===== src/rtl/autoshift_reg_if.sv =====
// FIFO-side handshake of the autoshift register: push/pull strobe plus data in both directions.
interface autoshift_reg_if #(
    parameter int WIDTH = 32
);
    logic             fifo_strobe;
    logic [WIDTH-1:0] fifo_dout;
    logic             fifo_ok;
    logic [WIDTH-1:0] fifo_din;

    modport master (output fifo_strobe, fifo_dout, input fifo_ok, fifo_din);
    modport slave  (input fifo_strobe, fifo_dout, output fifo_ok, fifo_din);
endinterface


===== src/rtl/autoshift_reg.sv =====
// Input/output shift register with explicit and automatic FIFO push/pull (PIO-style ISR/OSR).
// Define AUTOSHIFT_AUTO_EN to enable autopush/autopull driven by auto_en and threshold.
module autoshift_reg #(
    parameter int WIDTH = 32,
    parameter int MODE  = 0,
    parameter int CW    = $clog2(WIDTH)
) (
    input  logic             clk,
    input  logic             reset,
    input  logic             penable,
    input  logic             dir,
    input  logic             auto_en,
    input  logic [CW-1:0]    threshold,
    input  logic             shift_req,
    input  logic [CW-1:0]    shift_cnt,
    input  logic [WIDTH-1:0] shift_din,
    input  logic             load,
    input  logic [WIDTH-1:0] load_din,
    input  logic             fifo_req,
    input  logic             block,
    autoshift_reg_if.master  fifo,
    output logic [WIDTH-1:0] shift_out,
    output logic [WIDTH-1:0] dout,
    output logic [CW:0]      count,
    output logic             stall
);
    localparam int CW1 = CW + 1;
    localparam logic [CW:0] WFULL = CW1'(WIDTH);

    typedef enum logic {READY, PENDING} state_t;

    state_t           state, state_nx;
    logic [WIDTH-1:0] sr, sr_nx, sout_nx;
    logic [CW:0]      cnt, cnt_nx, cnt_sh, n, rem;
    logic [CW+1:0]    cnt_sum;
    logic [WIDTH-1:0] mask, din_m, sh_reg, sh_out;
    logic             xfer, auto_pre, auto_post;
    logic             unused_in;

    // Zero encodes a full-width count; oversized codes clamp to WIDTH.
    function automatic logic [CW:0] decode(input logic [CW-1:0] v);
        logic [CW:0] d;
        d = (v == '0) ? WFULL : {1'b0, v};
        return (d > WFULL) ? WFULL : d;
    endfunction

    assign n       = decode(shift_cnt);
    assign rem     = WFULL - n;
    assign mask    = {WIDTH{1'b1}} >> rem;
    assign din_m   = shift_din & mask;
    assign cnt_sum = {1'b0, cnt} + {1'b0, n};
    assign cnt_sh  = (cnt_sum > {1'b0, WFULL}) ? WFULL : cnt_sum[CW:0];

    always_comb begin
        sh_reg = dir ? (sr >> n) : (sr << n);
        sh_out = '0;
        if (MODE == 0)
            sh_reg = sh_reg | (dir ? (din_m << rem) : din_m);
        else
            sh_out = dir ? (sr & mask) : (sr >> rem);
    end

`ifdef AUTOSHIFT_AUTO_EN
    logic [CW:0] thr;
    assign thr       = decode(threshold);
    // OSR refills before shifting when already drained; ISR flushes after filling.
    assign auto_pre  = (MODE == 1) && auto_en && (cnt >= thr);
    assign auto_post = auto_en && (cnt_sh >= thr);
`else
    logic unused_auto;
    assign unused_auto = auto_en ^ (^threshold);
    assign auto_pre    = 1'b0;
    assign auto_post   = 1'b0;
`endif

    always_comb begin
        state_nx = state;
        sr_nx    = sr;
        sout_nx  = shift_out;
        cnt_nx   = cnt;
        xfer     = 1'b0;
        if (penable) begin
            if (state == PENDING) begin
                xfer = fifo.fifo_ok;
            end else if (load) begin
                sr_nx  = load_din;
                cnt_nx = '0;
            end else if (fifo_req) begin
                if (fifo.fifo_ok)
                    xfer = 1'b1;
                else if (block)
                    state_nx = PENDING;
            end else if (shift_req) begin
                if (auto_pre) begin
                    state_nx = PENDING;
                end else begin
                    sr_nx  = sh_reg;
                    cnt_nx = cnt_sh;
                    if (MODE == 1) sout_nx = sh_out;
                    if (auto_post) state_nx = PENDING;
                end
            end
            if (xfer) begin
                sr_nx    = (MODE == 0) ? '0 : fifo.fifo_din;
                cnt_nx   = '0;
                state_nx = READY;
            end
        end
    end

    always_ff @(posedge clk) begin
        if (reset) begin
            state     <= READY;
            sr        <= '0;
            shift_out <= '0;
            cnt       <= (MODE == 1) ? WFULL : '0;
        end else begin
            state     <= state_nx;
            sr        <= sr_nx;
            shift_out <= sout_nx;
            cnt       <= cnt_nx;
        end
    end

    assign fifo.fifo_strobe = xfer & ~reset;
    assign fifo.fifo_dout   = sr;
    assign dout             = sr;
    assign count            = cnt;
    assign stall            = (state == PENDING);
    assign unused_in        = ^{fifo.fifo_din, shift_din};
endmodule


===== src/flat_wrapper.sv =====
// flat-port wrapper written by rule: the top's interface ports become plain ports
module autoshift_reg_flat 
#(
    parameter int WIDTH = 32,
    parameter int MODE  = 0,
    parameter int CW    = $clog2(WIDTH)
)
  (clk, reset, penable, dir, auto_en, threshold, shift_req, shift_cnt, shift_din, load, load_din, fifo_req, block, shift_out, dout, count, stall, fifo_fifo_strobe, fifo_fifo_dout, fifo_fifo_ok, fifo_fifo_din);
  autoshift_reg_if #(.WIDTH(WIDTH)) fifo_i ();
  input  logic clk;
  input  logic reset;
  input  logic penable;
  input  logic dir;
  input  logic auto_en;
  input  logic [CW-1:0] threshold;
  input  logic shift_req;
  input  logic [CW-1:0] shift_cnt;
  input  logic [WIDTH-1:0] shift_din;
  input  logic load;
  input  logic [WIDTH-1:0] load_din;
  input  logic fifo_req;
  input  logic block;
  output logic [WIDTH-1:0] shift_out;
  output logic [WIDTH-1:0] dout;
  output logic [CW:0] count;
  output logic stall;
  output wire logic [$bits(fifo_i.fifo_strobe)-1:0] fifo_fifo_strobe;
  output wire logic [$bits(fifo_i.fifo_dout)-1:0] fifo_fifo_dout;
  input wire logic [$bits(fifo_i.fifo_ok)-1:0] fifo_fifo_ok;
  input wire logic [$bits(fifo_i.fifo_din)-1:0] fifo_fifo_din;
  assign fifo_fifo_strobe = fifo_i.fifo_strobe;
  assign fifo_fifo_dout = fifo_i.fifo_dout;
  assign fifo_i.fifo_ok = fifo_fifo_ok;
  assign fifo_i.fifo_din = fifo_fifo_din;
  autoshift_reg #(.WIDTH(WIDTH), .MODE(MODE), .CW(CW)) u_core (.clk(clk), .reset(reset), .penable(penable), .dir(dir), .auto_en(auto_en), .threshold(threshold), .shift_req(shift_req), .shift_cnt(shift_cnt), .shift_din(shift_din), .load(load), .load_din(load_din), .fifo_req(fifo_req), .block(block), .fifo(fifo_i), .shift_out(shift_out), .dout(dout), .count(count), .stall(stall));
endmodule

===== config.mk =====
export PLATFORM = ihp-sg13g2
export DESIGN_NAME = autoshift_reg_flat
export DESIGN_NICKNAME = d
export VERILOG_FILES = /design/src/rtl/autoshift_reg_if.sv /design/src/rtl/autoshift_reg.sv /design/src/flat_wrapper.sv
export SDC_FILE = /design/constraint.sdc
export NUM_CORES = 1
export LEC_CHECK = 0
export BUFFER_PORTS_ARGS = -buffer_cell sg13g2_buf_4
export CAP_MARGIN = 20
export CORE_MARGIN = 20
export CORE_UTILIZATION = 44
export DETAILED_ROUTE_END_ITERATION = 8
export PLACE_DENSITY = 0.66
export SLEW_MARGIN = 20
export SYNTH_ARGS = -nofsm -noshare
export SYNTH_HDL_FRONTEND = slang
export SYNTH_SLANG_ARGS = --single-unit

===== constraint.sdc =====
create_clock -name clk -period 2 [get_ports clk]
set_input_delay 0.1 -clock clk [delete_from_list [all_inputs] [get_ports clk]]
set_output_delay 0.1 -clock clk [all_outputs]
set_load 0.05 [all_outputs]

==> impl_metrics.csv, run 1 <==
group,metric,value,unit
clock_network,clock_path_buffers,2,
layout,areaGrowthSynthToFinish,15.2,%
min_path,hp-class,"primary input to flop",
clock_network,cts_buffers,9,
global_routing,grt_max_degree,9,
layout,fin_util,51.8,%
floorplan,ios,220,
global_routing,grt_pass1_vias,11285,
global_routing,overflow,0,
placed_design,port_buffers,149,
clock_network,cts_setup_buffers,0,
sta,min_period,1.78,ns
sta,drv_fanout,0,
drt,first_pass_iters,8,
sta,rsz0062_at_grt,"no",
pwr,vdd_drop_max,0.00689,V
logic_synthesis,synth_top_flop_cell,"dfrbpq_1",
logic_synthesis,synthDistinctLibCells,39,
sta,maxSlewViolCount,0,
pwr,leakagePower,1230,nW
clock_network,clk_latency,0.18,ns
global_routing,antenna_found_initial,0,
setup_path,required,2.04,ns
drt,dr_wl_metal4,7800,um
drt,wire_per_inst,40.0,um
floorplan,die_w,236,um
layout,final_common_cell,"buf_1",
drt,metal3WireLength,28600,um
setup_path,crit_fanout,8,
clock_network,cts.sinks,39,
logic_synthesis,synthCells,1328,
layout,layout_common_cells,"188 x buf_1, 155 x buf_4, 115 x o21ai_1",
layout,drive_gt1_share,14.9,%
drt,drt_wl_total,62500,um
clock_network,htreeDepth,3,
logic_synthesis,avgSynthCellArea,12.8,sq um
floorplan,start_util,44.9,%
clock_network,clk_pin_slew_worst_paths,0.03,ns
floorplan,die_y,236,um
layout,fin_nets,1679,
floorplan,num_rows,51,
clock_network,hold_buffers,0,
floorplan,tapCellCount,0,
setup_path,end_kind,"flop",
sta,tightest_slew,0.498,ns
placed_design,gp_congestion,0.688,
sta,fin_skew,0.00524,ns
floorplan,die_area,0.0559,sq mm
logic_synthesis,netlist_area,0.0170,sq mm
global_routing,grt_usage,14.4,%
logic_synthesis,synth-seq-cells,39,
setup_path,start_kind,"primary input",
job,maxCapViolCount,0,
clock_network,cts_root_buf,"buf_8",
status,status,"finished clean",
sta,hold_viol,0,
drt,viasPerCell,7.67,
sta,max_freq,563,MHz
drt,via_count,11983,
drt,drt_iter0_drc,1429,
setup_path,r2r_slack,0.28,ns
pwr,powerDensity,190,mW/mm^2
logic_synthesis,yosysSeqAreaShare,11.3,%
placed_design,dp_hpwl,53300,um
setup_path,cp.arrival,1.81,ns
sta,fin_tns_setup,0,ns
floorplan,core_area,0.0378,sq mm
drt,ant_nets,0,
sta,setup_viol,0,
layout,antenna_cells,0,
pwr,power,3.72,mW
logic_synthesis,synth_warnings,1,
sta,whs,0.110,ns
drt,metal2_length,25300,um
sta,finalCritPeriodShare,88.8,%
setup_path,critPathKind,"primary input to flop",
clock_network,cts_resized,0,
sta,max_slew_margin,80.2,%
drt,drt_drc_violations_left,0,
clock_network,cts_tree,"built",
global_routing,grt_pass1_wl,89100,um
[synthesized netlist by cell type (all sizes together), types with 8 or more instances]
library cell	number	area share, %
buf	242	14
o21ai	115	6.2
nand2	108	4.7
mux2	93	10
a21oi	90	4.8
a221oi	84	7.2
nor2	82	3.6
a22oi	63	4.0
mux4	59	13
nand3	52	2.8
a21o	45	3.4
and2	42	2.2
dfrbpq	39	11
nor3	34	1.9
inv	29	0.96
nand2b	27	1.4
nor2b	25	1.3
nand4	18	1.2
or2	17	0.91
or3	15	1.1
and4	11	0.94
xnor2	10	0.86
and3	9	0.67
nor4	8	0.71
[critical path: stages]
cell and delay [ns]:
buf_4 0.09, buf_8 0.09, buf_8 0.09, buf_2 0.08, buf_1 0.24, mux4_1 0.32, nor2_1 0.10, a21oi_2 0.10
mux2_1 0.15, a221oi_1 0.22, or3_1 0.13, a221oi_1 0.10
[metal layers]
layer,vias to the layer above,share of wire [%],GRT usage [%]
Metal5,-,1.2,0.244
Metal4,85,12,2.37
Metal3,984,46,23.8
Metal2,5584,41,32.4
Metal1,5330,-,-
[cell families after synthesis]
kind of cell | count (synthesis) | synth area share, %
xor+xnor | 11 | 0.942
buf+inv | 271 | 14.9
simple gates | 456 | 24.1
mux | 152 | 23.2
flops | 39 | 11.3
other cells | 2 | 0.0856
compound gates | 397 | 25.6
[through the flow]
stage               instances  setup slack [ns]  cell area, sq um
finish                   1562             0.223             19500
global route             1562             0.165             19500
CTS                      1562             0.271             19500
detailed placement       1552            0.0768             19300
global placement         1551             0.141             19300
floorplan                1397             0.483             17500
[registers in the layout (all words and copies together), names as in the netlist]
register / cells
u_core.stall: 1
u_core.dout: 32
u_core.count: 6
[layout make-up]
cell class,count,area [sq um]
Timing Repair Buffer,397,4220
Multi-Input combinational cell,1016,12500
Fill cell,2315,18200
Inverter,29,163
Tie cell,71,515
Sequential cell,39,1910
Clock inverter,1,5.44
Clock buffer,9,212
[power by group]
group	switching (mW)	internal, mW	total, mW
Combinational	1.20	0.776	1.97
Clock	0.231	0.332	0.563
Sequential	0.0612	1.12	1.18
Total	1.49	2.23	3.72
[final timing paths]
check,startpoint,endpoint,cells past startpoint
hold reg to reg,u_core.dout[24]$_SDFFE_PP0P_,u_core.dout[24]$_SDFFE_PP0P_,2
hold / removal,block,u_core.stall$_SDFFE_PP0P_,3
setup reg to reg,u_core.dout[9]$_SDFFE_PP0P_,u_core.dout[14]$_SDFFE_PP0P_,7
setup / recovery,shift_cnt[0],u_core.dout[14]$_SDFFE_PP0P_,12
Note: power is estimated with default switching activity, not from simulation.
==> run 2, diff against run 1 <==
--- a/config.mk
+++ b/config.mk
@@ -8,9 +8,9 @@
 export BUFFER_PORTS_ARGS = -buffer_cell sg13g2_buf_4
 export CAP_MARGIN = 20
 export CORE_MARGIN = 20
-export CORE_UTILIZATION = 44
+export CORE_UTILIZATION = 47
 export DETAILED_ROUTE_END_ITERATION = 8
-export PLACE_DENSITY = 0.66
+export PLACE_DENSITY = 0.69
 export SLEW_MARGIN = 20
 export SYNTH_ARGS = -nofsm -noshare
 export SYNTH_HDL_FRONTEND = slang
==> impl_metrics.csv, run 2 (synthesized netlist as in run 1, its figures left out) <==
group,metric,value,unit
status,status,"finished clean",
clock_network,cts_setup_buffers,0,
job,maxCapViolCount,0,
sta,hold_viol,0,
pwr,clkPwrFrac,15.5,%
clock_network,cts_tree,"built",
layout,layout_common_cells,"189 x buf_1, 155 x buf_4, 115 x o21ai_1",
pwr,combinationalPowerShare,52.7,%
global_routing,grt_pass1_wl,88600,um
drt,ant_nets,0,
global_routing,grt_max_degree,9,
setup_path,cp.arrival,1.80,ns
clock_network,clk_pin_slew_worst_paths,0.03,ns
clock_network,cts_root_buf,"buf_8",
drt,drt_iter0_drc,1476,
pwr,vdd_drop_max,0.00541,V
placed_design,dp_slack,0.153,ns
drt,drt_wl_total,62500,um
setup_path,crit_fanout,7,
pwr,power,3.74,mW
sta,maxSlewViolCount,0,
setup_path,critPathKind,"primary input to flop",
setup_path,crit_chain,"buf_4 -> buf_1 -> nor3_2 -> buf_1 -> nand3_1 -> o21ai_1 -> mux2_1 -> a21oi_1 -> a221oi_1",
drt,via_count,12138,
min_path,min_from,"block",
floorplan,ios,220,
pwr,p_sw,1.51,mW
layout,final_common_cell,"buf_1",
sta,setup_viol,0,
sta,max_freq,556,MHz
floorplan,tapCellCount,0,
pwr,powerDensity,192,mW/mm^2
floorplan,core_area,0.0351,sq mm
placed_design,placed_cells_incl_taps,1550,
sta,tightest_slew,0.477,ns
clock_network,hold_buffers,0,
global_routing,overflow,0,
placed_design,gp_congestion,0.708,
setup_path,r2r_start,"u_core.stall$_SDFFE_PP0P_",
layout,areaGrowthSynthToFinish,15.0,%
drt,viasPerCell,7.78,
min_path,min_to,"u_core.stall$_SDFFE_PP0P_",
setup_path,end_kind,"flop",
setup_path,r2r-end,"u_core.dout[5]$_SDFFE_PP0P_",
placed_design,placed_area,0.0193,sq mm
setup_path,required,2.01,ns
min_path,hp-class,"primary input to flop",
drt,wire_per_inst,40.1,um
sta,fin_skew,0.00290,ns
floorplan,die_y,230,um
floorplan,start_util,48.3,%
floorplan,num_rows,49,
setup_path,setup.worst_path.start,"shift_cnt[0]",
setup_path,r2r_cells,7,
setup_path,cpMostUsedCell,"buf_1",
clock_network,cts_buffers,9,
setup_path,start_kind,"primary input",
layout,largest_reg_flops,32,
min_path,holdPathStages,3,
placed_design,dp_hpwl,52600,um
sta,finalCritPeriodShare,89.9,%
sta,drv_fanout,0,
sta,fin_tns_setup,0,ns
clock_network,htreeDepth,3,
pwr,internal_power,2.23,mW
layout,fin_nets,1677,
pwr,p_sw_share,40.4,%
global_routing,grt_pass1_vias,11306,
global_routing,grt_usage,15.1,%
clock_network,clk_latency,0.18,ns
layout,postLayoutCellArea,0.0195,sq mm
floorplan,die_area,0.0529,sq mm
setup_path,cp_slowest_cell,"nor3_2",
setup_path,r2r_slack,0.29,ns
placed_design,port_buffers,149,
clock_network,cts_resized,0,
global_routing,antenna_found_initial,0,
clock_network,cts.sinks,39,
drt,drt_drc_violations_left,0,
pwr,leakagePower,1070,nW
layout,antenna_cells,0,
sta,min_period,1.80,ns
setup_path,critical_path.max_stage_delay,0.29,ns
sta,max_slew_margin,81.0,%
drt,first_pass_iters,7,
layout,drive_gt1_share,14.7,%
layout,stdcell_count,1560,
sta,rsz0062_at_grt,"no",
clock_network,clock_path_buffers,2,
floorplan,die_w,230,um
sta,fin_ws,0.202,ns
pwr,power_frac_seq,31.7,%
[run 2: metal layers]
| layer | up-vias | share of wire, % | GRT usage [%] | routed length (um) |
|---|---|---|---|---|
| Metal5 | - | 1.6 | 0.166 | 998 |
| Metal2 | 5659 | 41 | 34.3 | 25400 |
| Metal4 | 131 | 12 | 2.17 | 7670 |
| Metal3 | 1023 | 46 | 25.0 | 28500 |
| Metal1 | 5325 | - | - | - |
[run 2: how the worst max path moves through the flow]
stage	endpoint	slack (ns)	cells after the start
after global placement	u_core.dout[2]$_SDFFE_PP0P_	0.16	9
after floorplan	u_core.count[4]$_SDFFE_PP0P_	0.48	10
after detailed placement	u_core.dout[19]$_SDFFE_PP0P_	0.15	9
final	u_core.dout[19]$_SDFFE_PP0P_	0.20	9
after CTS	u_core.dout[30]$_SDFFE_PP0P_	0.31	8
after global routing	u_core.dout[30]$_SDFFE_PP0P_	0.17	8
[run 2: power groups by stage]
stage | combinational [mW] | clock [mW] | sequential, mW
floorplan | 1.25 | 0 | 1.23
global placement | 1.88 | 0 | 1.19
detailed placement | 1.89 | 0 | 1.19
CTS | 1.90 | 0.582 | 1.18
global route | 2.05 | 0.616 | 1.19
finish | 1.97 | 0.581 | 1.19
[run 2: per-stage QoR]
stage	hold slack (ns)	util [%]
6_report	0.111	55.6
5_1_grt	0.102	55.6
4_1_cts	0.0917	55.6
3_5_place_dp	0.294	54.9
3_3_place_gp	0.294	54.9
2_1_floorplan	0.221	-
[run 2: area by class of cell]
class | instances | area (sq um)
clock buffer | 9 | 212
clock inverter | 1 | 5.44
fill | 2094 | 15600
inverter | 29 | 163
multi-input combinational | 1016 | 12500
sequential | 39 | 1910
tie | 71 | 515
timing repair buffer | 395 | 4190
[run 2: worst max-delay path, delay by kind of cell]
kind	cells	cell delay (ns)
compound gates	3	0.57
simple gates	2	0.46
mux	1	0.19
buf+inv	3	0.49
==> run 3, diff against run 2 <==
--- a/config.mk
+++ b/config.mk
@@ -5,7 +5,7 @@
 export SDC_FILE = /design/constraint.sdc
 export NUM_CORES = 1
 export LEC_CHECK = 0
-export BUFFER_PORTS_ARGS = -buffer_cell sg13g2_buf_4
+export BUFFER_PORTS_ARGS = -buffer_cell sg13g2_buf_2
 export CAP_MARGIN = 20
 export CORE_MARGIN = 20
 export CORE_UTILIZATION = 47
==> impl_metrics.csv, run 3 (synthesized netlist as in run 1, its figures left out) <==
group,metric,value,unit
setup_path,required,2.02,ns
layout,areaGrowthSynthToFinish,10.7,%
clock_network,cts_root_buf,"buf_8",
clock_network,cts.sinks,39,
sta,max_slew_margin,84.1,%
clock_network,cts_buffers,9,
clock_network,clk_pin_slew_worst_paths,0.03,ns
sta,max_freq,549,MHz
floorplan,die_area,0.0529,sq mm
sta,hold_viol,0,
clock_network,clock_path_buffers,2,
layout,layout_common_cells,"204 x buf_1, 189 x buf_2, 115 x o21ai_1",
floorplan,die_y,230,um
drt,drt_wl_total,62200,um
drt,via_count,12101,
sta,fin_ws,0.180,ns
drt,first_pass_iters,7,
setup_path,cp.arrival,1.84,ns
drt,wire_per_inst,39.6,um
layout,largest_reg_flops,32,
sta,finalCritPeriodShare,91.0,%
setup_path,end_kind,"flop",
placed_design,dp_hpwl,52600,um
pwr,leakagePower,1090,nW
min_path,hp-class,"primary input to flop",
layout,fin_util,53.5,%
clock_network,cts_resized,0,
setup_path,crit_fanout,8,
clock_network,hold_buffers,0,
layout,final_common_cell,"buf_1",
clock_network,htreeDepth,3,
job,maxCapViolCount,0,
placed_design,dp_slack,0.147,ns
global_routing,grt_usage,15.1,%
placed_design,gp_congestion,0.686,
floorplan,core_area,0.0351,sq mm
sta,fin_skew,0.00545,ns
pwr,internal_power,2.16,mW
setup_path,critPathKind,"primary input to flop",
global_routing,grt_pass1_wl,88600,um
floorplan,ios,220,
floorplan,start_util,48.3,%
drt,ant_nets,0,
pwr,clkPwrFrac,16.1,%
sta,min_period,1.82,ns
global_routing,grt_pass1_vias,11375,
pwr,powerDensity,196,mW/mm^2
layout,fin_nets,1687,
drt,drt_iter0_drc,1403,
pwr,p_sw,1.52,mW
global_routing,grt_max_degree,9,
layout,fillers,2157,
floorplan,tapCellCount,0,
sta,tightest_slew,0.400,ns
global_routing,overflow,0,
drt,viasPerCell,7.71,
pwr,power_frac_seq,32.1,%
pwr,vdd_drop_max,0.00602,V
drt,drt_drc_violations_left,0,
clock_network,cts_setup_buffers,0,
clock_network,clk_latency,0.18,ns
setup_path,start_kind,"primary input",
placed_design,port_buffers,149,
sta,rsz0062_at_grt,"no",
layout,antenna_cells,0,
global_routing,antenna_found_initial,0,
status,status,"finished clean",
clock_network,cts_tree,"built",
sta,maxSlewViolCount,0,
sta,setup_viol,0,
pwr,p_sw_share,41.2,%
sta,drv_fanout,0,
floorplan,die_w,230,um
pwr,combinationalPowerShare,51.8,%
sta,fin_tns_setup,0,ns
floorplan,num_rows,49,
layout,drive_gt1_share,14.3,%
-- run 3: changes by cell type in the layout (fill, tap and decap cells not counted) --
cell	delta
buf_1	+15
buf_2	+145
buf_4	-153
buf_8	+3
-- run 3: worst paths after layout --
path	from	to	slack (ns)	cells after the start
setup / recovery	shift_cnt[1]	u_core.dout[19]$_SDFFE_PP0P_	0.18	8
hold / removal	block	u_core.stall$_SDFFE_PP0P_	0.11	3
setup reg to reg	u_core.dout[1]$_SDFFE_PP0P_	u_core.dout[5]$_SDFFE_PP0P_	0.27	7
hold reg to reg	u_core.count[1]$_SDFFE_PP0P_	u_core.count[1]$_SDFFE_PP0P_	0.34	2
-- run 3: per-stage QoR --
step / hold WS, ns / total power [mW] / std cells / cell area (sq um)
3_3_place_gp: 0.294 / 2.99 / 1560 / 18600
4_1_cts: 0.0927 / 3.60 / 1570 / 18800
3_5_place_dp: 0.297 / 3.01 / 1560 / 18600
5_1_grt: 0.0973 / 3.80 / 1570 / 18800
6_report: 0.109 / 3.67 / 1570 / 18800
2_1_floorplan: 0.221 / 2.48 / 1397 / 17500
-- run 3: final cells by class --
cell class                 instances  area [sq um]  area share (%)
tie                               71           515            2.74
sequential                        39          1910            10.2
clock buffer                       9           212            1.13
multi-input combinational       1016         12500            66.6
inverter                          29           163           0.869
clock inverter                     1          5.44          0.0290
timing repair buffer             405          3460            18.4
-- run 3: critical path, cell delays in order --
cell,delay (ns)
buf_2,0.12
nor3_2,0.30
buf_2,0.26
nand3_1,0.27
o21ai_1,0.22
mux2_1,0.18
a21oi_1,0.16
a221oi_1,0.23
-- run 3: power by group through the flow --
stage                     Sequential [mW]  Combinational, mW  Clock [mW]
after floorplan                      1.23               1.25           0
after global routing                 1.19               1.98       0.633
after CTS                            1.18               1.83       0.592
final                                1.18               1.90       0.592
after global placement               1.19               1.81           0
after detailed placement             1.19               1.82           0
-- run 3: metal layers --
layer	global-route usage, %	vias to the layer above	routed length (um)
Metal5	0.146	-	980
Metal1	-	5344	-
Metal2	34.2	5596	25500
Metal3	25.0	1038	28100
Metal4	2.37	123	7720
